This run uses the ASAP7 PDK with modified .lib files. The gates' delay, capacitance and power values were changed, so the results differ from those of the original ASAP7. The other PDK files (.lef, .gds, wire RC) are unchanged.

## src/rtl/fault_pkg.sv

```systemverilog
//------------------------------------------------------------------------------
// Module : fault_pkg
// Brief  : Shared channel state encoding and width helpers for the fault monitor.
// Rev    : 1.0
//------------------------------------------------------------------------------
`default_nettype none

package fault_pkg;

    typedef enum logic [1:0] {
        S_OK       = 2'd0,
        S_DEBOUNCE = 2'd1,
        S_LATCHED  = 2'd2
    } ch_state_t;

    function automatic int cnt_width(input int debounce);
        return $clog2(debounce + 1);
    endfunction

    function automatic int count_width(input int n_ch);
        return $clog2(n_ch + 1);
    endfunction

    function automatic int id_width(input int n_ch);
        return (n_ch <= 1) ? 1 : $clog2(n_ch);
    endfunction

endpackage

`default_nettype wire

```

## src/rtl/fault_channel.sv

```systemverilog
//------------------------------------------------------------------------------
// Module : fault_channel
// Brief  : One debounced, sticky fault channel with clear acknowledge.
// Rev    : 1.0
//------------------------------------------------------------------------------
`default_nettype none

module fault_channel
    import fault_pkg::*;
#(
    parameter int DEBOUNCE = 8
) (
    input  logic clk,
    input  logic reset,
    input  logic fault_in,
    input  logic fault_mask,
    input  logic clear,
    output logic latched,
    output logic latch_event
);

    localparam int CW = cnt_width(DEBOUNCE);
    localparam logic [CW-1:0] c_last = CW'(DEBOUNCE - 1);

    ch_state_t       r_state, w_next_state;
    logic [CW-1:0]   r_cnt, w_next_cnt;
    logic            r_latched;
    logic            w_active;

    assign w_active = fault_in & ~fault_mask;

    always_ff @(posedge clk or posedge reset) begin
        if (reset) begin
            r_state   <= S_OK;
            r_cnt     <= '0;
            r_latched <= 1'b0;
        end else begin
            r_state   <= w_next_state;
            r_cnt     <= w_next_cnt;
            r_latched <= (w_next_state == S_LATCHED);
        end
    end

    always_comb begin
        w_next_state = r_state;
        w_next_cnt   = '0;
        case (r_state)
            S_OK: begin
                if (w_active) begin
                    if (DEBOUNCE == 1) begin
                        w_next_state = S_LATCHED;
                    end else begin
                        w_next_state = S_DEBOUNCE;
                        w_next_cnt   = CW'(1);
                    end
                end
            end
            S_DEBOUNCE: begin
                if (!w_active) begin
                    w_next_state = S_OK;
                end else if (r_cnt == c_last) begin
                    w_next_state = S_LATCHED;
                end else begin
                    w_next_cnt = r_cnt + CW'(1);
                end
            end
            S_LATCHED: begin
                // Clear is refused while the fault is still present.
                if (clear && !fault_in) begin
                    w_next_state = S_OK;
                end
            end
            default: w_next_state = S_OK;
        endcase
    end

    assign latched     = r_latched;
    assign latch_event = (r_state != S_LATCHED) && (w_next_state == S_LATCHED);

endmodule

`default_nettype wire

```

## src/rtl/fault_monitor_mc.sv

```systemverilog
//------------------------------------------------------------------------------
// Module : fault_monitor_mc
// Brief  : Multi-channel fault monitor: lights, relay, count and first-fault id.
// Rev    : 1.0
//------------------------------------------------------------------------------
`default_nettype none

module fault_monitor_mc
    import fault_pkg::*;
#(
    parameter int N_CH     = 4,
    parameter int DEBOUNCE = 8
) (
    input  logic                        clk,
    input  logic                        reset,
    input  logic [N_CH-1:0]             fault_in,
    input  logic [N_CH-1:0]             fault_mask,
    input  logic                        clear,
    output logic [N_CH-1:0]             light,
    output logic                        relay_driver,
    output logic [count_width(N_CH)-1:0] fault_count,
    output logic                        first_valid,
    output logic [id_width(N_CH)-1:0]   first_id
);

    localparam int CNTW = count_width(N_CH);
    localparam int IDW  = id_width(N_CH);

    logic [N_CH-1:0] w_latched, w_event, w_next;
    logic [CNTW-1:0] w_next_count, r_count;
    logic [IDW-1:0]  w_first_idx, r_first_id;
    logic            r_relay, r_first_valid;

    for (genvar i = 0; i < N_CH; i++) begin : g_ch
        fault_channel #(
            .DEBOUNCE (DEBOUNCE)
        ) u_ch (
            .clk         (clk),
            .reset       (reset),
            .fault_in    (fault_in[i]),
            .fault_mask  (fault_mask[i]),
            .clear       (clear),
            .latched     (w_latched[i]),
            .latch_event (w_event[i])
        );
    end

    // Mirror of each channel's next latched value so the summary outputs
    // are registers updating on the same edge as the lights.
    assign w_next = w_event | (w_latched & ~({N_CH{clear}} & ~fault_in));

    always_comb begin
        w_next_count = '0;
        w_first_idx  = '0;
        for (int i = 0; i < N_CH; i++) begin
            w_next_count = w_next_count + CNTW'(w_next[i]);
        end
        for (int i = N_CH - 1; i >= 0; i--) begin
            if (w_event[i]) w_first_idx = IDW'(i);
        end
    end

    always_ff @(posedge clk or posedge reset) begin
        if (reset) begin
            r_relay       <= 1'b0;
            r_count       <= '0;
            r_first_valid <= 1'b0;
            r_first_id    <= '0;
        end else begin
            r_relay <= |w_next;
            r_count <= w_next_count;
            if (!r_first_valid) begin
                if (|w_event) begin
                    r_first_valid <= 1'b1;
                    r_first_id    <= w_first_idx;
                end
            end else if (!(|w_next)) begin
                r_first_valid <= 1'b0;
            end
        end
    end

    assign light        = w_latched;
    assign relay_driver = r_relay;
    assign fault_count  = r_count;
    assign first_valid  = r_first_valid;
    assign first_id     = r_first_id;

endmodule

`default_nettype wire
```

## config.mk

```make
export PLATFORM = asap7
export DESIGN_NAME = fault_monitor_mc
export DESIGN_NICKNAME = d
export VERILOG_FILES = /design/src/rtl/fault_pkg.sv /design/src/rtl/fault_channel.sv /design/src/rtl/fault_monitor_mc.sv
export SDC_FILE = /design/constraint.sdc
export NUM_CORES = 1
export LEC_CHECK = 0
export BUFFER_PORTS_ARGS = -buffer_cell BUFx3_ASAP7_75t_R
export CAP_MARGIN = 10
export CORE_AREA = 3 3 9.1 9.3
export CORNER = TC
export DETAILED_ROUTE_END_ITERATION = 12
export DIE_AREA = 0 0 12.1 12.3
export GPL_TIMING_DRIVEN = 0
export HOLD_SLACK_MARGIN = 10.0
export MAX_ROUTING_LAYER = M5
export PLACE_DENSITY = 0.82
export RECOVER_POWER = 25
export SYNTH_ARGS = -nofsm -noshare
export SYNTH_HDL_FRONTEND = slang
export SYNTH_SLANG_ARGS = --single-unit
export TC_NLDM_LIB_FILES = /design/modified/asap7sc7p5t_AO_RVT_TT_nldm_211120.lib /design/modified/asap7sc7p5t_INVBUF_RVT_TT_nldm_220122.lib /design/modified/asap7sc7p5t_OA_RVT_TT_nldm_211120.lib /design/modified/asap7sc7p5t_SIMPLE_RVT_TT_nldm_211120.lib /design/modified/asap7sc7p5t_SEQ_RVT_TT_nldm_220123.lib
```

## constraint.sdc

```tcl
# times in ps, capacitances in fF
create_clock -name clk -period 610 [get_ports clk]
set_clock_uncertainty 5 [all_clocks]
set_input_delay 91.5 -clock clk [delete_from_list [all_inputs] [get_ports clk]]
set_output_delay 91.5 -clock clk [all_outputs]
set_load 1 [all_outputs]
```

## asap7_excerpts/config.mk

```make
# Excerpt of asap7/config.mk
# The design's config.mk overrides what is set with ?=.
export DONT_USE_CELLS          = *x1p*_ASAP7* *xp*_ASAP7*
export DONT_USE_CELLS          += SDF* ICG*
export IO_PLACER_H             ?= M4
export IO_PLACER_V             ?= M5
export MIN_ROUTING_LAYER       ?= M2
export MIN_CLK_ROUTING_LAYER   ?= M4
export MAX_ROUTING_LAYER       ?= M7
```

## asap7_excerpts/tech.lef

```lef
# Excerpt of asap7/lef/asap7_tech_1x_201209.lef
LAYER M1
  TYPE ROUTING ;
  DIRECTION VERTICAL ;
  PITCH 0.036 ;
  WIDTH 0.018 ;
END M1
LAYER M2
  TYPE ROUTING ;
  DIRECTION HORIZONTAL ;
  WIDTH 0.018 ;
  PITCH 0.045 0.036 ;
END M2
LAYER M3
  TYPE ROUTING ;
  DIRECTION VERTICAL ;
  PITCH 0.036 ;
  WIDTH 0.018 ;
END M3
LAYER M4
  TYPE ROUTING ;
  DIRECTION HORIZONTAL ;
  PITCH 0.048 ;
  WIDTH 0.024 ;
END M4
LAYER M5
  TYPE ROUTING ;
  DIRECTION VERTICAL ;
  PITCH 0.048 ;
  WIDTH 0.024 ;
END M5
LAYER M6
  TYPE ROUTING ;
  DIRECTION HORIZONTAL ;
  PITCH 0.064 ;
  WIDTH 0.032 ;
END M6
LAYER M7
  TYPE ROUTING ;
  DIRECTION VERTICAL ;
  PITCH 0.064 ;
  WIDTH 0.032 ;
  TYPE ROUTING ;
  DIRECTION VERTICAL ;
END M7
# Excerpt of asap7/lef/asap7sc7p5t_28_R_1x_220121a.lef
SITE asap7sc7p5t
  CLASS CORE ;
  SIZE 0.054 BY 0.270 ;
END asap7sc7p5t
```

## asap7_excerpts/setRC.tcl

```tcl
# Excerpt of asap7/setRC.tcl
# Resistance in kohm and capacitance in fF, per um of wire. Final timing uses extracted values instead.
set_layer_rc -layer M2 -resistance 4.62311E-02 -capacitance 1.84542E-01
set_layer_rc -layer M3 -resistance 3.63251E-02 -capacitance 1.53955E-01
set_layer_rc -layer M4 -resistance 2.03083E-02 -capacitance 1.89434E-01
set_layer_rc -layer M5 -resistance 1.93005E-02 -capacitance 1.71593E-01
set_layer_rc -layer M6 -resistance 1.18619E-02 -capacitance 1.76146E-01
set_layer_rc -layer M7 -resistance 1.25311E-02 -capacitance 1.47030E-01
set_wire_rc -signal -resistance 3.23151E-02 -capacitance 1.73323E-01
set_wire_rc -clock -resistance 5.13971E-02 -capacitance 1.44549E-01
```

## asap7_excerpts/modified/cells.lib

```liberty
/* modified .lib: these are not the original PDK's values */
/* An excerpt, not the whole library; the values are the modified ones that the flow read. Cells:
   for some kinds of gate, the type with the most total area after synthesis (run 1). It also covers
   part of the worst setup path after layout (run 1). Some of that path's arcs have their delay
   table, with only the index points near the path's slews and loads. The other tables are samples,
   cut to their first index points. All files have the units and conditions of the first. Everything
   else is left out. */
/* /design/modified/asap7sc7p5t_AO_RVT_TT_nldm_211120.lib (modified) */
library (asap7sc7p5t_AO_RVT_TT_nldm_211120) {
  delay_model : table_lookup;
  capacitive_load_unit (1,ff);
  leakage_power_unit : "1pW";
  time_unit : "1ps";
  voltage_unit : "1V";
  nom_voltage : 0.7;
  lu_table_template (delay_template_7x7_x1) {
    variable_1 : input_net_transition;
    variable_2 : total_output_net_capacitance;
  }
  cell (AO21x1_ASAP7_75t_R) {
    area : 0.08748;
    leakage_power () {
      value : 78.8665;
    }
    pin (Y) {
      direction : output;
      function : "(A1 * A2) + (B)";
      timing () {
        related_pin : "A1";
        timing_sense : positive_unate;
        timing_type : combinational;
        cell_rise (delay_template_7x7_x1) {
          index_1 ("5, 10, 20");
          index_2 ("0.72, 1.44, 2.88");
          values ( \
            "16.4919, 19.7289, 25.6107", \
            "17.5878, 20.8231, 26.6996", \
            "19.6007, 22.8395, 28.7279" \
          );
        }
      }
    }
    pin (A1) {
      direction : input;
      capacitance : 0.572706;
    }
    pin (A2) {
      direction : input;
      capacitance : 0.587121;
    }
    pin (B) {
      direction : input;
      capacitance : 0.587859;
    }
  }
}
/* /design/modified/asap7sc7p5t_INVBUF_RVT_TT_nldm_220122.lib (modified) */
library (asap7sc7p5t_INVBUF_RVT_TT_nldm_211120) {
  lu_table_template (delay_template_7x7_x1) {
    variable_1 : input_net_transition;
    variable_2 : total_output_net_capacitance;
  }
  power_lut_template (power_template_7x7_x1) {
    variable_1 : input_transition_time;
    variable_2 : total_output_net_capacitance;
  }
  cell (BUFx2_ASAP7_75t_R) {
    area : 0.0729;
    leakage_power () {
      value : 91.4054;
    }
    pin (Y) {
      direction : output;
      function : "A";
      timing () {
        related_pin : "A";
        timing_sense : positive_unate;
        timing_type : combinational;
        cell_rise (delay_template_7x7_x1) {
          index_1 ("5, 10, 20");
          index_2 ("1.44, 2.88, 5.76");
          values ( \
            "12.1688, 14.5512, 18.8445", \
            "13.4461, 15.7785, 20.1504", \
            "15.7675, 18.1156, 22.3899" \
          );
        }
      }
    }
    pin (A) {
      direction : input;
      capacitance : 0.667849;
    }
  }
  cell (INVx1_ASAP7_75t_R) {
    area : 0.04374;
    leakage_power () {
      value : 34.788;
    }
    pin (Y) {
      direction : output;
      function : "!A";
      timing () {
        related_pin : "A";
        timing_sense : negative_unate;
        timing_type : combinational;
        cell_rise (delay_template_7x7_x1) {
          index_1 ("5, 10, 20");
          index_2 ("0.72, 1.44, 2.88");
          values ( \
            "6.83808, 9.74284, 15.4197", \
            "8.61237, 11.4997, 17.1398", \
            "11.4773, 15.1159, 20.953" \
          );
        }
      }
      internal_power () {
        related_pin : "A";
        rise_power (power_template_7x7_x1) {
          index_1 ("5, 10");
          index_2 ("0.72, 1.44, 2.88");
          values ( \
            "0.130086, 0.13349, 0.135789", \
            "0.124374, 0.127585, 0.128568" \
          );
        }
      }
    }
    pin (A) {
      direction : input;
      capacitance : 0.805906;
    }
  }
}
/* /design/modified/asap7sc7p5t_OA_RVT_TT_nldm_211120.lib (modified) */
library (asap7sc7p5t_OA_RVT_TT_nldm_211120) {
  lu_table_template (delay_template_7x7_x1) {
    variable_1 : input_net_transition;
    variable_2 : total_output_net_capacitance;
  }
  cell (OAI21x1_ASAP7_75t_R) {
    area : 0.11664;
    leakage_power () {
      value : 77.0468;
    }
    pin (Y) {
      direction : output;
      function : "(!A1 * !A2) + (!B)";
      timing () {
        related_pin : "A1";
        timing_sense : negative_unate;
        timing_type : combinational;
        cell_rise (delay_template_7x7_x1) {
          index_1 ("5, 10, 20");
          index_2 ("0.72, 1.44");
          values ( \
            "9.09181, 11.5996", \
            "10.4268, 12.9598", \
            "13.1958, 15.8602" \
          );
        }
      }
    }
    pin (A1) {
      direction : input;
      capacitance : 1.19027;
    }
    pin (A2) {
      direction : input;
      capacitance : 1.01917;
    }
    pin (B) {
      direction : input;
      capacitance : 1.33824;
    }
  }
}
/* /design/modified/asap7sc7p5t_SIMPLE_RVT_TT_nldm_211120.lib (modified) */
library (asap7sc7p5t_SIMPLE_RVT_TT_nldm_211120) {
  lu_table_template (delay_template_7x7_x1) {
    variable_1 : input_net_transition;
    variable_2 : total_output_net_capacitance;
  }
  power_lut_template (power_template_7x7_x1) {
    variable_1 : input_transition_time;
    variable_2 : total_output_net_capacitance;
  }
  cell (AND2x4_ASAP7_75t_R) {
    area : 0.1458;
    pin (Y) {
      direction : output;
      function : "(A * B)";
      timing () {
        related_pin : "A";
        timing_sense : positive_unate;
        timing_type : combinational;
        cell_fall (delay_template_7x7_x1) {
          index_1 ("20, 40");
          index_2 ("2.88, 5.76, 11.52");
          values ( \
            "29.6993, 33.4259, 39.7316", \
            "37.7347, 41.4586, 47.8788" \
          );
        }
      }
    }
    pin (A) {
      direction : input;
      capacitance : 1.00236;
    }
    pin (B) {
      direction : input;
      capacitance : 0.966689;
    }
  }
  cell (AND3x1_ASAP7_75t_R) {
    area : 0.08748;
    leakage_power () {
      value : 71.5396;
    }
    pin (Y) {
      direction : output;
      function : "(A * B * C)";
    }
    pin (A) {
      direction : input;
      capacitance : 0.57796;
    }
    pin (B) {
      direction : input;
      capacitance : 0.541955;
    }
    pin (C) {
      direction : input;
      capacitance : 0.541244;
    }
  }
  cell (FAx1_ASAP7_75t_R) {
    area : 0.20412;
    leakage_power () {
      value : 123.07;
    }
    pin (CON) {
      direction : output;
      function : "(!A * !B) + (!A * !CI) + (!B * !CI)";
    }
    pin (SN) {
      direction : output;
      function : "(A * B * !CI) + (A * !B * CI) + (!A * B * CI) + (!A * !B * !CI)";
      timing () {
        related_pin : "A";
        timing_sense : non_unate;
        timing_type : combinational;
        cell_fall (delay_template_7x7_x1) {
          index_1 ("20, 40");
          index_2 ("2.88, 5.76, 11.52");
          values ( \
            "106.12, 175.046, 312.856", \
            "112.955, 181.934, 319.395" \
          );
        }
      }
    }
    pin (A) {
      direction : input;
      capacitance : 1.57119;
    }
    pin (B) {
      direction : input;
      capacitance : 1.71717;
    }
    pin (CI) {
      direction : input;
      capacitance : 1.28524;
    }
  }
  cell (NAND2x1_ASAP7_75t_R) {
    area : 0.08748;
    leakage_power () {
      value : 49.2672;
    }
    pin (Y) {
      direction : output;
      function : "(!A) + (!B)";
      timing () {
        related_pin : "A";
        timing_sense : negative_unate;
        timing_type : combinational;
        cell_rise (delay_template_7x7_x1) {
          index_1 ("5, 10, 20, 40");
          index_2 ("2.88, 5.76, 11.52");
          values ( \
            "17.2105, 27.526, 48.0411", \
            "18.8246, 29.1477, 49.6938", \
            "22.1293, 32.4518, 52.9954", \
            "28.9307, 39.3494, 59.6669" \
          );
        }
      }
    }
    pin (A) {
      direction : input;
      capacitance : 1.17832;
    }
    pin (B) {
      direction : input;
      capacitance : 1.17849;
    }
  }
  cell (NOR2x1_ASAP7_75t_R) {
    area : 0.08748;
    leakage_power () {
      value : 71.3946;
    }
    pin (Y) {
      direction : output;
      function : "(!A * !B)";
      timing () {
        related_pin : "A";
        timing_sense : negative_unate;
        timing_type : combinational;
        cell_rise (delay_template_7x7_x1) {
          index_1 ("5, 10");
          index_2 ("0.72, 1.44, 2.88");
          values ( \
            "7.59685, 9.89336, 14.4175", \
            "8.8276, 11.1422, 15.6899" \
          );
        }
      }
    }
    pin (A) {
      direction : input;
      capacitance : 1.0314;
    }
    pin (B) {
      direction : input;
      capacitance : 1.0477;
    }
  }
  cell (OR2x2_ASAP7_75t_R) {
    area : 0.08748;
    pin (Y) {
      direction : output;
      function : "(A) + (B)";
      timing () {
        related_pin : "B";
        timing_sense : positive_unate;
        timing_type : combinational;
        cell_fall (delay_template_7x7_x1) {
          index_1 ("20, 40");
          index_2 ("1.44, 2.88, 5.76");
          values ( \
            "27.8681, 31.361, 37.1742", \
            "33.9314, 37.4767, 43.3195" \
          );
        }
      }
    }
    pin (A) {
      direction : input;
      capacitance : 0.648598;
    }
    pin (B) {
      direction : input;
      capacitance : 0.666578;
    }
  }
  cell (OR3x1_ASAP7_75t_R) {
    area : 0.08748;
    leakage_power () {
      value : 58.284;
    }
    pin (Y) {
      direction : output;
      function : "(A) + (B) + (C)";
      timing () {
        related_pin : "A";
        timing_sense : positive_unate;
        timing_type : combinational;
        cell_fall (delay_template_7x7_x1) {
          index_1 ("40, 80");
          index_2 ("1.44, 2.88, 5.76");
          values ( \
            "39.5721, 45.6694, 56.1563", \
            "47.9926, 54.2623, 65.1412" \
          );
        }
      }
      timing () {
        related_pin : "B";
        timing_sense : positive_unate;
        timing_type : combinational;
        cell_fall (delay_template_7x7_x1) {
          index_1 ("40, 80, 160");
          index_2 ("1.44, 2.88");
          values ( \
            "39.8587, 45.9615", \
            "46.9273, 53.2446", \
            "57.4107, 64.031" \
          );
        }
      }
      internal_power () {
        related_pin : "C";
        rise_power (power_template_7x7_x1) {
          index_1 ("5, 10");
          index_2 ("0.72, 1.44, 2.88");
          values ( \
            "0.164217, 0.171088, 0.177016", \
            "0.158163, 0.164906, 0.171909" \
          );
        }
      }
    }
    pin (A) {
      direction : input;
      capacitance : 0.757132;
    }
    pin (B) {
      direction : input;
      capacitance : 0.707919;
    }
    pin (C) {
      direction : input;
      capacitance : 0.708285;
    }
  }
  cell (TIEHIx1_ASAP7_75t_R) {
    area : 0.04374;
    leakage_power () {
      value : 0.57871;
    }
    pin (H) {
      direction : output;
      function : "1";
    }
  }
  cell (XOR2x2_ASAP7_75t_R) {
    area : 0.16038;
    leakage_power () {
      value : 143.577;
    }
    pin (Y) {
      direction : output;
      function : "(A * !B) + (!A * B)";
      timing () {
        related_pin : "A";
        timing_sense : positive_unate;
        timing_type : combinational;
        when : "!B";
        cell_rise (delay_template_7x7_x1) {
          index_1 ("5, 10, 20");
          index_2 ("1.44, 2.88");
          values ( \
            "16.3501, 19.123", \
            "17.2063, 19.9773", \
            "18.7939, 21.552" \
          );
        }
      }
    }
    pin (A) {
      direction : input;
      capacitance : 0.884004;
    }
    pin (B) {
      direction : input;
      capacitance : 0.93315;
    }
  }
}
/* /design/modified/asap7sc7p5t_SEQ_RVT_TT_nldm_220123.lib (modified) */
library (asap7sc7p5t_SEQ_RVT_TT_nldm_220123) {
  lu_table_template (delay_template_7x7) {
    variable_1 : input_net_transition;
    variable_2 : total_output_net_capacitance;
  }
  power_lut_template (passive_power_template_7x1) {
    variable_1 : input_transition_time;
  }
  cell (DFFASRHQNx1_ASAP7_75t_R) {
    area : 0.37908;
    leakage_power () {
      value : 164.476;
    }
    pin (QN) {
      direction : output;
      function : "IQN";
      timing () {
        related_pin : "CLK";
        timing_sense : non_unate;
        timing_type : rising_edge;
        cell_fall (delay_template_7x7) {
          index_1 ("20, 40");
          index_2 ("2.88, 5.76, 11.52");
          values ( \
            "80.2599, 95.1688, 119.168", \
            "86.551, 101.464, 125.481" \
          );
        }
      }
    }
    pin (CLK) {
      direction : input;
      capacitance : 0.569366;
      internal_power () {
        when : "(!D * !RESETN * !SETN * !QN)";
        rise_power (passive_power_template_7x1) {
          index_1 ("5, 10");
          values ( \
            "0.269684, 0.266749" \
          );
        }
      }
    }
    pin (D) {
      direction : input;
      capacitance : 0.690865;
    }
    pin (RESETN) {
      direction : input;
      capacitance : 0.909942;
    }
    pin (SETN) {
      direction : input;
      capacitance : 1.32772;
    }
    ff (IQN,IQNN) {
      clear : "!SETN";
      clocked_on : "CLK";
      next_state : "!D";
      preset : "!RESETN";
    }
  }
}
```

(results with the modified .lib)
* Word level (Yosys, flattened, before mapping)
Cells that the tools add are included.
Cells by class: add/sub/neg operators 7, equal/unequal tests 20, mux-type cells 43, bitwise operators 14, reduce and logical (&&, ||, !) cells 19
Operator list (number):
- two-way mux 2 bit | 20
- two-way mux 4 bit | 8
- case mux 4 bit (2 select lines) | 4
- case mux 2 bit (3 select lines) | 4
- adder 4 x 1 -> 4 bit (second input constant) | 4
- equality test 2 bit (second input constant) | 8
- equality test 4 x 3 -> 1 bit (second input constant) | 4
- AND 4 bit | 2
- equality test 2 x 1 -> 1 bit (second input constant) | 4
- logical AND 1 bit | 8
- zero test 2 bit | 4
- != test 2 bit (second input constant) | 4
- NOT 4 bit | 2
- OR reduction 4 bit | 2
- two-way mux 1 bit | 7
- NOT 1 bit | 5
- AND 1 bit | 4
- zero test 1 bit | 4
- OR 4 bit | 1
- adder 2 x 1 -> 3 bit | 1
- adder 3 x 1 -> 3 bit | 1
- adder 1 x 1 -> 2 bit | 1
- AND reduction 2 bit | 1
Word-level totals: bits in registers 35, bits of input ports 11, output and inout port bits 11

* Logic depth before layout (Yosys ltp)
Gate-level depths: netlist (run 1).
depth after elaboration 10, mapped depth 7

* Modules after synthesis
Synthesis (run 1) repeated with hierarchy kept, for this count alone.
Second synthesis, totals: cells, all modules 159, area, all modules 22.978 µm²
By module, submodules not included:
- fault_channel (g_ch[1].u_ch ...) | times used 3, cells an instance 28, area an instance 4.228 µm²
- fault_monitor_mc | times used 1, cells an instance 44, area an instance 5.905 µm²
- fault_channel (g_ch[0].u_ch) | times used 1, cells an instance 31, area an instance 4.389 µm²

* Worst setup path before layout (run 1)
No wires, ideal clock.
path type register to register, from reg g_ch[0].u_ch.r_cnt[0], to reg r_count[1], in the netlist fault_count[1], data arrival time 390.1 ps, required time 596.0 ps, path slack 205.9 ps, stages on the path, launching flop included 8, buffers on the path 0, clock period less this slack 404.1 ps, cell sequence DFFASRHQNx1 > OR3x1 > OR3x1 > OR2x2 > NAND2x1 > FAx1 > OR3x1 > AND2x4
Between the ends: longest elaborated chain between the ends 10
Ends and longest elaborated chain:
- from (decl) | line fault_channel.sv:26 | logic [CW-1:0] r_cnt, w_next_cnt;
- from (signal assigned) | line fault_channel.sv:39 | r_cnt <= w_next_cnt;
- equality test 4 x 3 -> 1 bit | line fault_channel.sv:61 | end else if (r_cnt == c_last) begin
- two-way mux 2 bit | line fault_channel.sv:61
- two-way mux 2 bit | line fault_channel.sv:59 | if (!w_active) begin
- case mux 2 bit (3 select lines) | line fault_channel.sv:47 | case (r_state)
- equality test 2 bit | line fault_channel.sv:78 | assign latch_event = (r_state != S_LATCHED) && (w_next_state == S_LATCHED);
- logical AND 1 bit | line fault_channel.sv:78
- OR 4 bit | line fault_monitor_mc.sv:50 | assign w_next = w_event | (w_latched & ~({N_CH{clear}} & ~fault_in));
- adder 1 x 1 -> 2 bit | line fault_monitor_mc.sv:56 | w_next_count = w_next_count + CNTW'(w_next[i]);
- adder 2 x 1 -> 3 bit | line fault_monitor_mc.sv:56
- adder 3 x 1 -> 3 bit | line fault_monitor_mc.sv:56
- net w_next_count[1] | line fault_monitor_mc.sv:30 | logic [CNTW-1:0] w_next_count, r_count;
- to (signal assigned) | line fault_monitor_mc.sv:71 | r_count <= w_next_count;
- to (decl) | line fault_monitor_mc.sv:30
The timed path passes the listed nets, and every way through them passes these cells. A chain may end at the register's enable or synchronous reset.

* Worst setup path in the final report (run 1)
Same ends and word-level chain as after synthesis.

* The excerpt's cells in the synthesized netlist (run 1)
Cells by type:
- DFFASRHQNx1 | number 31, area of all instances 11.751 µm²
- INVx1 | number 30, area of all instances 1.312 µm²
- OR3x1 | number 13, area of all instances 1.137 µm²
- OAI21x1 | number 7, area of all instances 0.816 µm²
- XOR2x2 | number 5, area of all instances 0.802 µm²
- AND3x1 | number 8, area of all instances 0.700 µm²
- AO21x1 | number 7, area of all instances 0.612 µm²
- NOR2x1 | number 7, area of all instances 0.612 µm²
- NAND2x1 | number 5, area of all instances 0.437 µm²
- OR2x2 | number 4, area of all instances 0.350 µm²
- BUFx2 | number 4, area of all instances 0.292 µm²
- FAx1 | number 1, area of all instances 0.204 µm²
- AND2x4 | number 1, area of all instances 0.146 µm²
- TIEHIx1 | number 1, area of all instances 0.044 µm²
- types not in the excerpt (7) | number 21, area of all instances 2.172 µm²
- total | number 145, area of all instances 21.389 µm²

* Worst setup path after layout (run 1), arc by arc
Loads are pin plus wire capacitance. Wire resistance can move a delay away from a plain table lookup.
Launch: path type register to register, launch clock arrival 36.8 ps
Arcs:
- DFFASRHQNx1 | arc CLK->QN, transitions rise->fall, wire delay to the input 0.0 ps, input slew 22.2 ps, load 3.72 fF, arc delay 85.2 ps
- OR3x1 | arc A->Y, transitions fall->fall, wire delay to the input 0.2 ps, input slew 49.6 ps, load 2.29 fF, arc delay 45.2 ps
- OR3x1 | arc C->Y, transitions fall->fall, wire delay to the input 0.2 ps, input slew 24.1 ps, load 2.60 fF, arc delay 40.9 ps
- OR2x2 | arc B->Y, transitions fall->fall, wire delay to the input 0.3 ps, input slew 26.3 ps, load 2.55 fF, arc delay 32.4 ps
- NAND2x1 | arc A->Y, transitions fall->rise, wire delay to the input 0.1 ps, input slew 15.8 ps, load 3.35 fF, arc delay 22.3 ps
- FAx1 | arc A->SN, transitions rise->fall, wire delay to the input 0.4 ps, input slew 33.4 ps, load 2.95 fF, arc delay 111.6 ps
- OR3x1 | arc B->Y, transitions fall->fall, wire delay to the input 0.3 ps, input slew 114.5 ps, load 1.93 fF, arc delay 53.6 ps
- AND2x4 | arc A->Y, transitions fall->fall, wire delay to the input 0.1 ps, input slew 23.1 ps, load 0.77 fF, arc delay 28.2 ps
End of the path: data arrival time 457.8 ps, required time 637.5 ps, path slack 179.7 ps

(results with the modified .lib)
==> results.md, run 1 <==
* Routed wl M4 at between 30 and 40 um
* Critical path's slowest cell: FAx1
* Initial core utilization at 0.595
* Switching Fraction at 0.311
* Crit path top cell by count: OR3x1
* Area growth syn-to-layout at 25.4%
* CP cell instances: OR3x1 -> OR3x1 -> OR2x2 -> NAND2x1 -> FAx1 -> OR3x1 -> AND2x4
* M3 GRT Util at 0.0634
* CP max stage delay at roughly 110 ps
* Clk pin slew, worst setup/hold paths at 23 ps
* Clock power frac at 0.487
* Worst setup SP type: flip-flop
* Power share of the sequential group at 0.402
* Status: complete, no violations
* DRC violations left at 0
* Routed len/inst at 1.54 um
* Post-CTS Hold Buffers at 0
* M3 WL at 184 um
* Longest Clk Path Bufs at 2
* Largest net degree at the start of global routing at 32
* Mapped Area at about 21 um2
* Slew @ Worst Pin at around 120 ps
* Post-Syn Area per Cell at 0.148 um2
* WS Path Type: flip-flop to flip-flop
* Avg Vias per Cell at 5.60
* Final Hold Vio Count at 0
* TritonCTS buffer count at 5
* Core Area at 35.9 um2
* Ys Warns at 1
* Die width at 12.1 um
* Root Driver: BUFx2
* Seq cells post-synth at 31
* Worst Path Required at around 640 ps
* Clock sinks at 31
* Net Switching at 0.0000300 W
* Worst setup EP type: flip-flop
* Synth Instances at between 100 and 150
* Count of input and output buffers at 21
* RSZ-0062 raised after global routing: no
* Final period util at 0.705
* Register area share after synthesis at 0.549
* Drt first-iter violations at 17
* M2 Use GR at 0.0591
* Post-DP HPWL at around 300 um
* CP max FO at 4
* Slew HR at 0.638
* Global-route wire length before repair at 624 um
* Peak supply drop at 1450 uV
* Post_cts resized at 0
* Remaining antenna violation count after routing at 0
* CP arrival at 458 ps
* Max cap viols at 0
* Final worst path period need at roughly 430 ps
* CTS tree: built
* Synth cell types at 21
* GRT Util Overall at 0.0429
* # Post-CTS Setup Buffers at 0
* IO Pins at 22
* Die Y-Extent at around 12 um
* Pwr Density at 3600 nW/um2
* Max Clk Rate at 2320 MHz
* Setup TNS at 0 ps
* HP Class: primary input to flip-flop
* Vias in the first global route at between 1,000 and 1,500
* Routed wire length at approximately 380 um
* Num rows at 22
* H-tree Lvls at 2
* Cells on worst reg2reg path at 7
* Via count at between 1,000 and 1,500
* Worst skew pair latency at ~38 ps
* Global route hottest layer: M3
* Die ar. at 149 um2
* Wl on M2 at 127 um
* Hold Path Depth at 2
* Slew Limit Fails at 0
* Gp weighted congestion at 0.513
* Pleak at about 12 nW
* M4 GRT Util at 0.0188
* Pint at ~0.000066 W
* Gate power share at 0.111
* End-of-flow core utilization at 0.746
* Share of cells above drive strength 1 at 0.277
* First-pass DRT Iterations at 2
* Final setup viols at 0
* Gr ovfl total at 0
* # diodes at 0
* Fin nets at 217
## power groups by stage
stage	Sequential, W	Combinational (W)	Clock, W
CTS	0.0000388	0.0000102	0.0000477
floorplan	0.0000397	0.00000746	0
detailed placement	0.0000399	0.0000102	0
finish	0.0000387	0.0000107	0.0000470
global route	0.0000388	0.0000113	0.0000497
global placement	0.0000398	0.0000101	0
## placed cells by master, fill, tap and decap left out
| cell type | Yosys | final |
|---|---|---|
| DFFASRHQNx1 | 31 | 31 |
| OAI21x1 | 7 | 7 |
| FAx1 | 1 | 1 |
| BUFx2 | 4 | 12 |
| AOI22x1 | 1 | 1 |
| OR4x1 | 1 | 1 |
| BUFx3 | 0 | 20 |
| OR2x2 | 4 | 4 |
| BUFx8 | 0 | 2 |
| AND2x4 | 1 | 1 |
| AOI21x1 | 4 | 4 |
| AND2x2 | 6 | 6 |
| XOR2x2 | 5 | 5 |
| OA21x2 | 5 | 5 |
| OR3x1 | 13 | 13 |
| AND3x1 | 8 | 8 |
| AND4x1 | 3 | 3 |
| BUFx6f | 0 | 1 |
| INVx1 | 30 | 30 |
| NOR2x1 | 7 | 7 |
| AO21x1 | 7 | 7 |
| NAND2x1 | 5 | 5 |
| TIEHIx1 | 1 | 31 |
| OR4x2 | 1 | 1 |
## critical path, delay by kind of cell, from the launching register on
family,cells,cell delay [ps]
DFF,1,85
and+or+nand+nor,6,223
adders and majority gates,1,112
## sequential cells by signal (all words and copies together) (netlist names)
name and count:
first_valid 1, g_ch.u_ch.latched 4, g_ch.u_ch.r_state 4, g_ch.u_ch.r_cnt 16, relay_driver 1, fault_count 3, first_id 2
## stage by stage
step / power [W] / cell area [um2] / hold WS, ps / setup slack [ps] / cells
2_1_floorplan: 0.0000472 / 22.7 / 58.3 / 206 / 175
3_3_place_gp: 0.0000499 / 25.8 / 60.4 / 190 / 240
3_5_place_dp: 0.0000501 / 25.8 / 60.7 / 184 / 240
4_1_cts: 0.0000967 / 26.6 / 57.6 / 178 / 248
5_1_grt: 0.0000998 / 26.8 / 56.4 / 167 / 250
6_report: 0.0000964 / 26.8 / 58.4 / 180 / 250
## cells in the mapped netlist
master / n / area [um2]
OR2x2: 4 / 0.350
AND2x2: 6 / 0.525
AND2x4: 1 / 0.146
AOI21x1: 4 / 0.467
INVx1: 30 / 1.31
XOR2x2: 5 / 0.802
TIEHIx1: 1 / 0.0437
OR4x2: 1 / 0.117
AND3x1: 8 / 0.700
AOI22x1: 1 / 0.146
NOR2x1: 7 / 0.612
DFFASRHQNx1: 31 / 11.8
BUFx2: 4 / 0.292
AND4x1: 3 / 0.306
OA21x2: 5 / 0.510
AO21x1: 7 / 0.612
NAND2x1: 5 / 0.437
OAI21x1: 7 / 0.816
FAx1: 1 / 0.204
OR4x1: 1 / 0.102
OR3x1: 13 / 1.14
## area by class of cell
type / count / area, um2
Multi-Input combinational cell: 79 / 7.99
Sequential cell: 31 / 11.8
Timing Repair Buffer: 23 / 2.04
Clock buffer: 8 / 0.787
Buffer: 4 / 0.292
Tap cell: 44 / 1.28
Inverter: 30 / 1.31
Tie cell: 31 / 1.36
Fill cell: 186 / 9.11
## layer usage
metal	up-vias	share of wire
M5	0	0.094
M2	759	0.33
M4	20	0.091
M1	542	-
M6	0	0
M3	78	0.48
M7	-	0
## cells by family after synthesis
group / synth area share
and+or+nand+nor: 0.207
DFF: 0.549
buffers and inverters: 0.0750
AOI/OAI and AO/OA: 0.119
adders and majority gates: 0.00954
other: 0.00204
xor gates and xnor gates: 0.0375
## path summary, 6_finish.rpt
check,from,end,slack (ps)
max in group asynchronous,reset,g_ch[0].u_ch.r_cnt[0]$_DFF_PP0_,443
hold reg to reg,first_id[1]$_DFFE_PP0P_,first_id[1]$_DFFE_PP0P_,59
min in group asynchronous,reset,g_ch[3].u_ch.r_state[0]$_DFF_PP0_,59
setup reg to reg,g_ch[0].u_ch.r_cnt[0]$_DFF_PP0_,fault_count[1]$_DFF_PP0_,180
hold / removal,fault_in[1],g_ch[1].u_ch.r_state[0]$_DFF_PP0_,58
setup / recovery,g_ch[0].u_ch.r_cnt[0]$_DFF_PP0_,fault_count[1]$_DFF_PP0_,180
Note: power is estimated with default switching activity, not from simulation.
==> inputs of run 2 (changes only) <==
- ABC_AREA: unset -> 1
- CORE_AREA: 3 3 9.1 9.3 -> 3 3 9.6 9.8
- DIE_AREA: 0 0 12.1 12.3 -> 0 0 12.6 12.8
- PLACE_DENSITY: 0.82 -> 0.78
- clock period: 610 -> 450 ps (I/O delays scaled with it)
(results with the modified .lib)
==> run 2 against run 1 <==
  * Die area rose by 8.4%
  * Non-clock buffer count did not move
  * Power rose by 34%
  * Setup slack got worse by 84 ps
  * Cell count rose by 9.2%
  * Critical endpoint unchanged
  * Largest cell class unchanged
  * Largest power group unchanged
==> results.md, run 2 <==
* Reg2reg start: g_ch[1].u_ch.r_cnt[0]$_DFF_PP0_
* Most frequent cells in the layout: INVx1 (32), DFFASRHQNx1 (31), TIEHIx1 (31)
* Final worst path period need at 354 ps (-76.3 ps)
* # diodes at 0 (unchanged)
* H-tree Lvls at 2 (unchanged)
* Fillers at 209 (+12%)
* Post-CTS Hold Buffers at 0 (unchanged)
* Final Hold Vio Count at 0 (unchanged)
* Placed Cells at 263 (+9.6%)
* Final period util at 0.787 (+0.0813)
* Max Clk Rate at 2820 MHz (+22%)
* Cells on worst reg2reg path at 8 (+1)
* R2r endpoint: fault_count[1]$_DFF_PP0_
* WS Path Type: flip-flop to flip-flop
* Max reg flops at 16 (unchanged)
* Worst Path Required at 462 ps (-176 ps)
* Setup WS post-layout at 96.0 ps (-83.7 ps)
* Clock power frac at 0.492 (+0.005)
* M3 WL at 185 um (+0.54%)
* Mapped Area at 23.8 um2 (+11%)
* TritonCTS buffer count at 5 (unchanged)
* Count of input and output buffers at 21 (unchanged)
* Global-route wire length before repair at 665 um (+6.6%)
* Clock sinks at 31 (unchanged)
* Most frequent cells after synthesis: INVx1 (32), DFFASRHQNx1 (31), NOR2x1 (23)
* First-pass DRT Iterations at 2 (unchanged)
* Count leader, synth: INVx1
* Worst setup SP type: flip-flop
* Area of the multi-input gates at 10.1 um2 (+26%)
* Status: complete, no violations
* Largest Register: g_ch.u_ch.r_cnt
* Area growth syn-to-layout at 22.9%
* Post-Syn Area per Cell at 0.145 um2 (-1.5%)
* Seq cells post-synth at 31 (unchanged)
* Avg Vias per Cell at 5.25 (-6.2%)
* Pleak at 13.4 nW (+8.3%)
* Clk pin slew, worst setup/hold paths at 23 ps (about the same)
* Pre-CTS setup slack at 97.3 ps (-86.5 ps)
* Gr ovfl total at 0 (unchanged)
* Longest Clk Path Bufs at 2 (unchanged)
* RSZ-0062 raised after global routing: no
* Synth area leader: DFFASRHQNx1
* Synth cell types at 25 (+19%)
* Fin cells at 273 (+9.2%)
* Core Area at 42.3 um2 (+18%)
* Initial core utilization at 0.563 (-0.0324)
* Routed wl M4 at 46 um (+31%)
* Routed wire length at 391 um (+1.8%)
* CP max stage delay at 93 ps (-19 ps)
* Register area share after synthesis at 0.493 (-0.0565)
* Gate power share at 0.109 (-0.002)
* Die width at 12.6 um (+4.1%)
* Remaining antenna violation count after routing at 0 (unchanged)
* Routed len/inst at 1.43 um (-6.8%)
* Slew HR at 0.731 (+0.0930)
* Max cap viols at 0 (unchanged)
* Pint at 0.0000877 W (+32%)
* Via count at 1,433 (+2.4%)
* Fin nets at 236 (+8.8%)
* Vias in the first global route at 1,422 (+4.0%)
* # Post-CTS Setup Buffers at 0 (unchanged)
* Post_cts resized at 0 (unchanged)
* IO Pins at 22 (unchanged)
* CP cell instances: NOR3x1 -> NAND2x2 -> NOR2x2 -> NOR2x1 -> INVx1 -> FAx1 -> OR2x2 -> XOR2x1
* Post-synth ARST share at 1.00 (unchanged)
* Crit-path leading delay family: simple AND/OR/NAND/NOR gates
* Final setup viols at 0 (unchanged)
* Share of cells above drive strength 1 at 0.289 (+0.0122)
* Die ar. at 161 um2 (+8.4%)
* Peak supply drop at 1130 uV (-22%)
* Ys Warns at 1 (unchanged)
* Net Switching at 0.0000418 W (+39%)
* CTS tree: built
* Worst setup EP type: flip-flop
* Slew Limit Fails at 0 (unchanged)
* Largest cells by area after synthesis: DFFASRHQNx1 (49%), NOR2x1 (8.4%), INVx1 (5.9%), AND3x1 (4.4%), NAND2x1 (4.0%)
* Crit path from: g_ch[1].u_ch.r_cnt[0]$_DFF_PP0_
* HP Class: primary input to asynchronous set/reset pin
* Largest net degree at the start of global routing at 32 (unchanged)
* Drt first-iter violations at 12 (-5)
* Critical path's slowest cell: FAx1
* Power share of the sequential group at 0.399 (-0.003)
* Gp weighted congestion at 0.512 (-0.21%)
* Setup TNS at 0 ps (unchanged)
* CP max FO at 4 (unchanged)
* Worst skew pair latency at 37 ps (about the same)
* Yosys top cell area share at 0.493 (-0.0565)
* Num rows at 24 (+9.1%)
* Wl on M2 at 146 um (+15%)
* R2r setup slk at 96 ps (-84 ps)
* Switching Fraction at 0.323 (+0.0118)
* CP arrival at 366 ps (-92 ps)
* WP buf/inv at 1 (+1)
* Sequential cell area at 11.8 um2 (unchanged)
* Most common cell after layout, fill and taps aside: INVx1
* Die Y-Extent at 12.8 um (+4.1%)
* Pwr Density at 4420 nW/um2 (+23%)
* DRC violations left at 0 (unchanged)
* Top_reg_cell synth: DFFASRHQNx1
* Synth Instances at 164 (+13%)
* Slew @ Worst Pin at 86.1 ps (-29.8 ps)
* GRT Util Overall at 0.0406 (-0.00230)
* Post-DP HPWL at 323 um (+6.5%)
* Root Driver: BUFx2
run 2: cell types whose count changed after synthesis, sizes merged, moves of 4 or more:
cell / change
INV: +6
OR3: -13
NAND3: +4
NOR3: +4
AND3: +4
NAND2: +11
OAI21: -5
NOR2: +22
run 2: cells by family (layout without fill, tap and decap cells):
logic type,after synthesis,in the layout,share of synthesized area
buf+inv,40,71,0.0820
xor+xnor,2,2,0.0141
compound gates,19,19,0.0869
fa+ha+maj,1,1,0.00856
other cells,1,31,0.00183
flops,31,31,0.493
simple gates,70,70,0.314
run 2: worst max-delay path by stage:
stage                               endpoint  slack [ps]  depth (start not counted)
floorplan           fault_count[1]$_DFF_PP0_         118                          8
global placement    fault_count[1]$_DFF_PP0_          99                          8
detailed placement  fault_count[1]$_DFF_PP0_          97                          8
CTS                 fault_count[1]$_DFF_PP0_          95                          8
global route        fault_count[1]$_DFF_PP0_          80                          8
finish              fault_count[1]$_DFF_PP0_          96                          8
run 2: power groups by stage:
| stage | Clock [W] | Combinational [W] | Sequential, W |
|---|---|---|---|
| global route | 0.0000668 | 0.0000149 | 0.0000518 |
| CTS | 0.0000645 | 0.0000138 | 0.0000517 |
| detailed placement | 0 | 0.0000138 | 0.0000532 |
| global placement | 0 | 0.0000136 | 0.0000531 |
| floorplan | 0 | 0.0000103 | 0.0000529 |
| finish | 0.0000638 | 0.0000141 | 0.0000517 |
run 2: stage by stage:
stage | hold slack, ps | util | power [W] | instance area (um2)
after floorplan | 57.2 | - | 0.0000632 | 25.2
after global placement | 59.7 | 0.670 | 0.0000667 | 28.4
after detailed placement | 59.9 | 0.670 | 0.0000669 | 28.4
after CTS | 44.7 | 0.689 | 0.000130 | 29.2
after global routing | 31.7 | 0.692 | 0.000133 | 29.3
final | 30.8 | 0.692 | 0.000130 | 29.3
run 2: worst reg2reg max path, stage by stage (launching register included):
cell and delay, ps:
DFFASRHQNx1 89, NOR3x1 29, NAND2x2 20, NOR2x2 15
NOR2x1 16, INVx1 15, FAx1 93, OR2x2 41
XOR2x1 11
run 2: final cells by class:
cell class | instances | area share
Tap cell | 48 | 0.0478
Timing Repair Buffer | 23 | 0.0672
Multi-Input combinational cell | 92 | 0.344
Clock buffer | 8 | 0.0269
Buffer | 4 | 0.00995
Sequential cell | 31 | 0.401
Inverter | 36 | 0.0567
Tie cell | 31 | 0.0463
run 2: layer usage:
layer  vias up  global-route usage  share of wire
M7           -                   -              0
M6           0                   -              0
M5           0             0.00973          0.033
M4          14              0.0208           0.12
M3          54              0.0580           0.47
M2         788              0.0644           0.37
M1         577                   -              -
==> inputs of run 3 (changes only) <==
- clock period: 450 -> 365 ps (I/O delays scaled with it)
(results with the modified .lib)
==> run 3 against run 2 <==
  * Sequential cell count unchanged
  * Critical path depth unchanged
  * Highest routed layer unchanged
  * Routed wire length grew 1.5%
  * Die area unchanged
  * Maximum frequency up 1.7%
  * Cell count is 1.1% higher
  * Setup slack got worse by 79 ps
  * Register-to-register slack lost 79 ps
==> results.md, run 3 (synthesized netlist as in run 2, its figures left out) <==
* Status: complete, no violations
* Gr ovfl total at 0 (unchanged)
* Largest net degree at the start of global routing at 32 (unchanged)
* Avg Vias per Cell at 5.23 (-0.33%)
* Drt first-iter violations at 19 (+7)
* IO Pins at 22 (unchanged)
* Initial core utilization at 0.563 (unchanged)
* Post-DP HPWL at 323 um (unchanged)
* WS Path Type: flip-flop to flip-flop
* Routed len/inst at 1.44 um (+0.43%)
* Pleak at 13.8 nW (+2.7%)
* Global-route wire length before repair at 665 um (unchanged)
* Max cap viols at 0 (unchanged)
* Crit-path leading delay family: simple AND/OR/NAND/NOR gates
* Setup TNS at 0 ps (unchanged)
* Root Driver: BUFx2
* Peak supply drop at 1390 uV (+23%)
* GRT Util Overall at 0.0406 (unchanged)
* Final period util at 0.954 (+0.167)
* Most common cell after layout, fill and taps aside: INVx1
* Count of input and output buffers at 21 (unchanged)
* Final Hold Vio Count at 0 (unchanged)
* Worst setup SP type: flip-flop
* Clock sinks at 31 (unchanged)
* CTS tree: built
* CP arrival at 360 ps (-6 ps)
* Clk pin slew, worst setup/hold paths at 24 ps (about the same)
* Post-CTS Hold Buffers at 0 (unchanged)
* Sequential cell area at 11.8 um2 (unchanged)
* Die ar. at 161 um2 (unchanged)
* Slew HR at 0.731 (about the same)
* Core Area at 42.3 um2 (unchanged)
* Cells on worst reg2reg path at 8 (unchanged)
* Post_cts resized at 0 (unchanged)
* Remaining antenna violation count after routing at 0 (unchanged)
* Area growth syn-to-layout at 24.3%
* Slew @ Worst Pin at 86.1 ps (-0.0114 ps)
* HP Class: primary input to asynchronous set/reset pin
* Critical path's slowest cell: FAx1
* Die width at 12.6 um (unchanged)
* Area of the multi-input gates at 10.1 um2 (unchanged)
* DRC violations left at 0 (unchanged)
* Slew Limit Fails at 0 (unchanged)
* Fillers at 209 (unchanged)
* Max reg flops at 16 (unchanged)
* WP buf/inv at 1 (unchanged)
* Longest Clk Path Bufs at 2 (unchanged)
* # Post-CTS Setup Buffers at 0 (unchanged)
* Most frequent cells in the layout: INVx1 (32), DFFASRHQNx1 (31), TIEHIx1 (31)
* Final worst path period need at 348 ps (-5.90 ps)
* Routed wire length at 397 um (+1.5%)
* Worst Path Required at 377 ps (-85 ps)
* Worst hold slack at 18.0 ps (-12.8 ps)
* Worst setup EP type: flip-flop
* CP max stage delay at 91 ps (-2 ps)
* Pwr Density at 5440 nW/um2 (+23%)
* RSZ-0062 raised after global routing: no
* CP max FO at 4 (unchanged)
* Die Y-Extent at 12.8 um (unchanged)
* WP depth at 8 (unchanged)
* Gp weighted congestion at 0.512 (unchanged)
* Fin nets at 239 (+1.3%)
* TritonCTS buffer count at 5 (unchanged)
* H-tree Lvls at 2 (unchanged)
* Via count at 1,444 (+0.77%)
* Vias in the first global route at 1,422 (unchanged)
* Max Clk Rate at 2870 MHz (+1.7%)
* Largest Register: g_ch.u_ch.r_cnt
* Worst skew pair latency at 37 ps (about the same)
* # diodes at 0 (unchanged)
* Share of cells above drive strength 1 at 0.298 (+0.00936)
* First-pass DRT Iterations at 2 (unchanged)
* CP cell instances: NOR3x1 -> NAND2x2 -> NOR2x2 -> NOR2x1 -> INVx1 -> FAx1 -> OR2x2 -> XOR2x1
* Num rows at 24 (unchanged)
* Final setup viols at 0 (unchanged)
==> run 3: worst paths after layout <==
| kind | from | endpoint | slack [ps] |
|---|---|---|---|
| setup reg to reg | g_ch[0].u_ch.r_cnt[1]$_DFF_PP0_ | fault_count[1]$_DFF_PP0_ | 17 |
| setup / recovery | g_ch[0].u_ch.r_cnt[1]$_DFF_PP0_ | fault_count[1]$_DFF_PP0_ | 17 |
| max in group asynchronous | reset | g_ch[2].u_ch.r_cnt[2]$_DFF_PP0_ | 245 |
| hold reg to reg | first_id[1]$_DFFE_PP0P_ | first_id[1]$_DFFE_PP0P_ | 59 |
| hold / removal | reset | g_ch[3].u_ch.latched$_DFF_PP0_ | 18 |
| min in group clk | fault_mask[2] | g_ch[2].u_ch.r_cnt[0]$_DFF_PP0_ | 32 |
==> run 3: area by class of cell <==
class                   instances  area share
multi-input cells              92       0.340
repair buffers                 26      0.0777
tie cells                      31      0.0457
flip-flops and latches         31       0.396
clock buffers                   8      0.0266
plain buffers                   4     0.00984
well taps                      48      0.0472
inverters                      36      0.0561
==> run 3: report_power, final <==
group,internal (W),switching [W]
Clock,0.0000406,0.0000382
Sequential,0.0000610,0.00000187
Combinational,0.00000752,0.0000120
Total,0.000109,0.0000520
==> run 3: layer usage <==
layer  GRT usage  vias up  part of all wire  wire [um]
M3        0.0580       63              0.48        189
M2        0.0644      784              0.36        144
M4        0.0208       14              0.12         49
M7             -        -                 0          0
M5       0.00973        0             0.033         13
M1             -      583                 -          -
M6             -        0                 0          0
==> run 3: worst reg2reg max path, delay by kind of cell, from the launching register on <==
kind          cells  stage delay, ps
xor+xnor          1              11
fa+ha+maj         1              91
buf+inv           1              14
flops             1              84
simple gates      5             122
==> run 3: metrics by stage <==
| step | worst slack [ps] | util | std cells | power [W] | area [um2] |
|---|---|---|---|---|---|
| finish | 16.9 | 0.700 | 276 | 0.000161 | 29.6 |
| global route | 0.699 | 0.700 | 276 | 0.000166 | 29.6 |
| CTS | 10.2 | 0.689 | 271 | 0.000160 | 29.2 |
| detailed placement | 12.3 | 0.670 | 263 | 0.0000825 | 28.4 |
| global placement | 14.1 | 0.670 | 263 | 0.0000823 | 28.4 |
| floorplan | 33.1 | - | 194 | 0.0000779 | 25.2 |
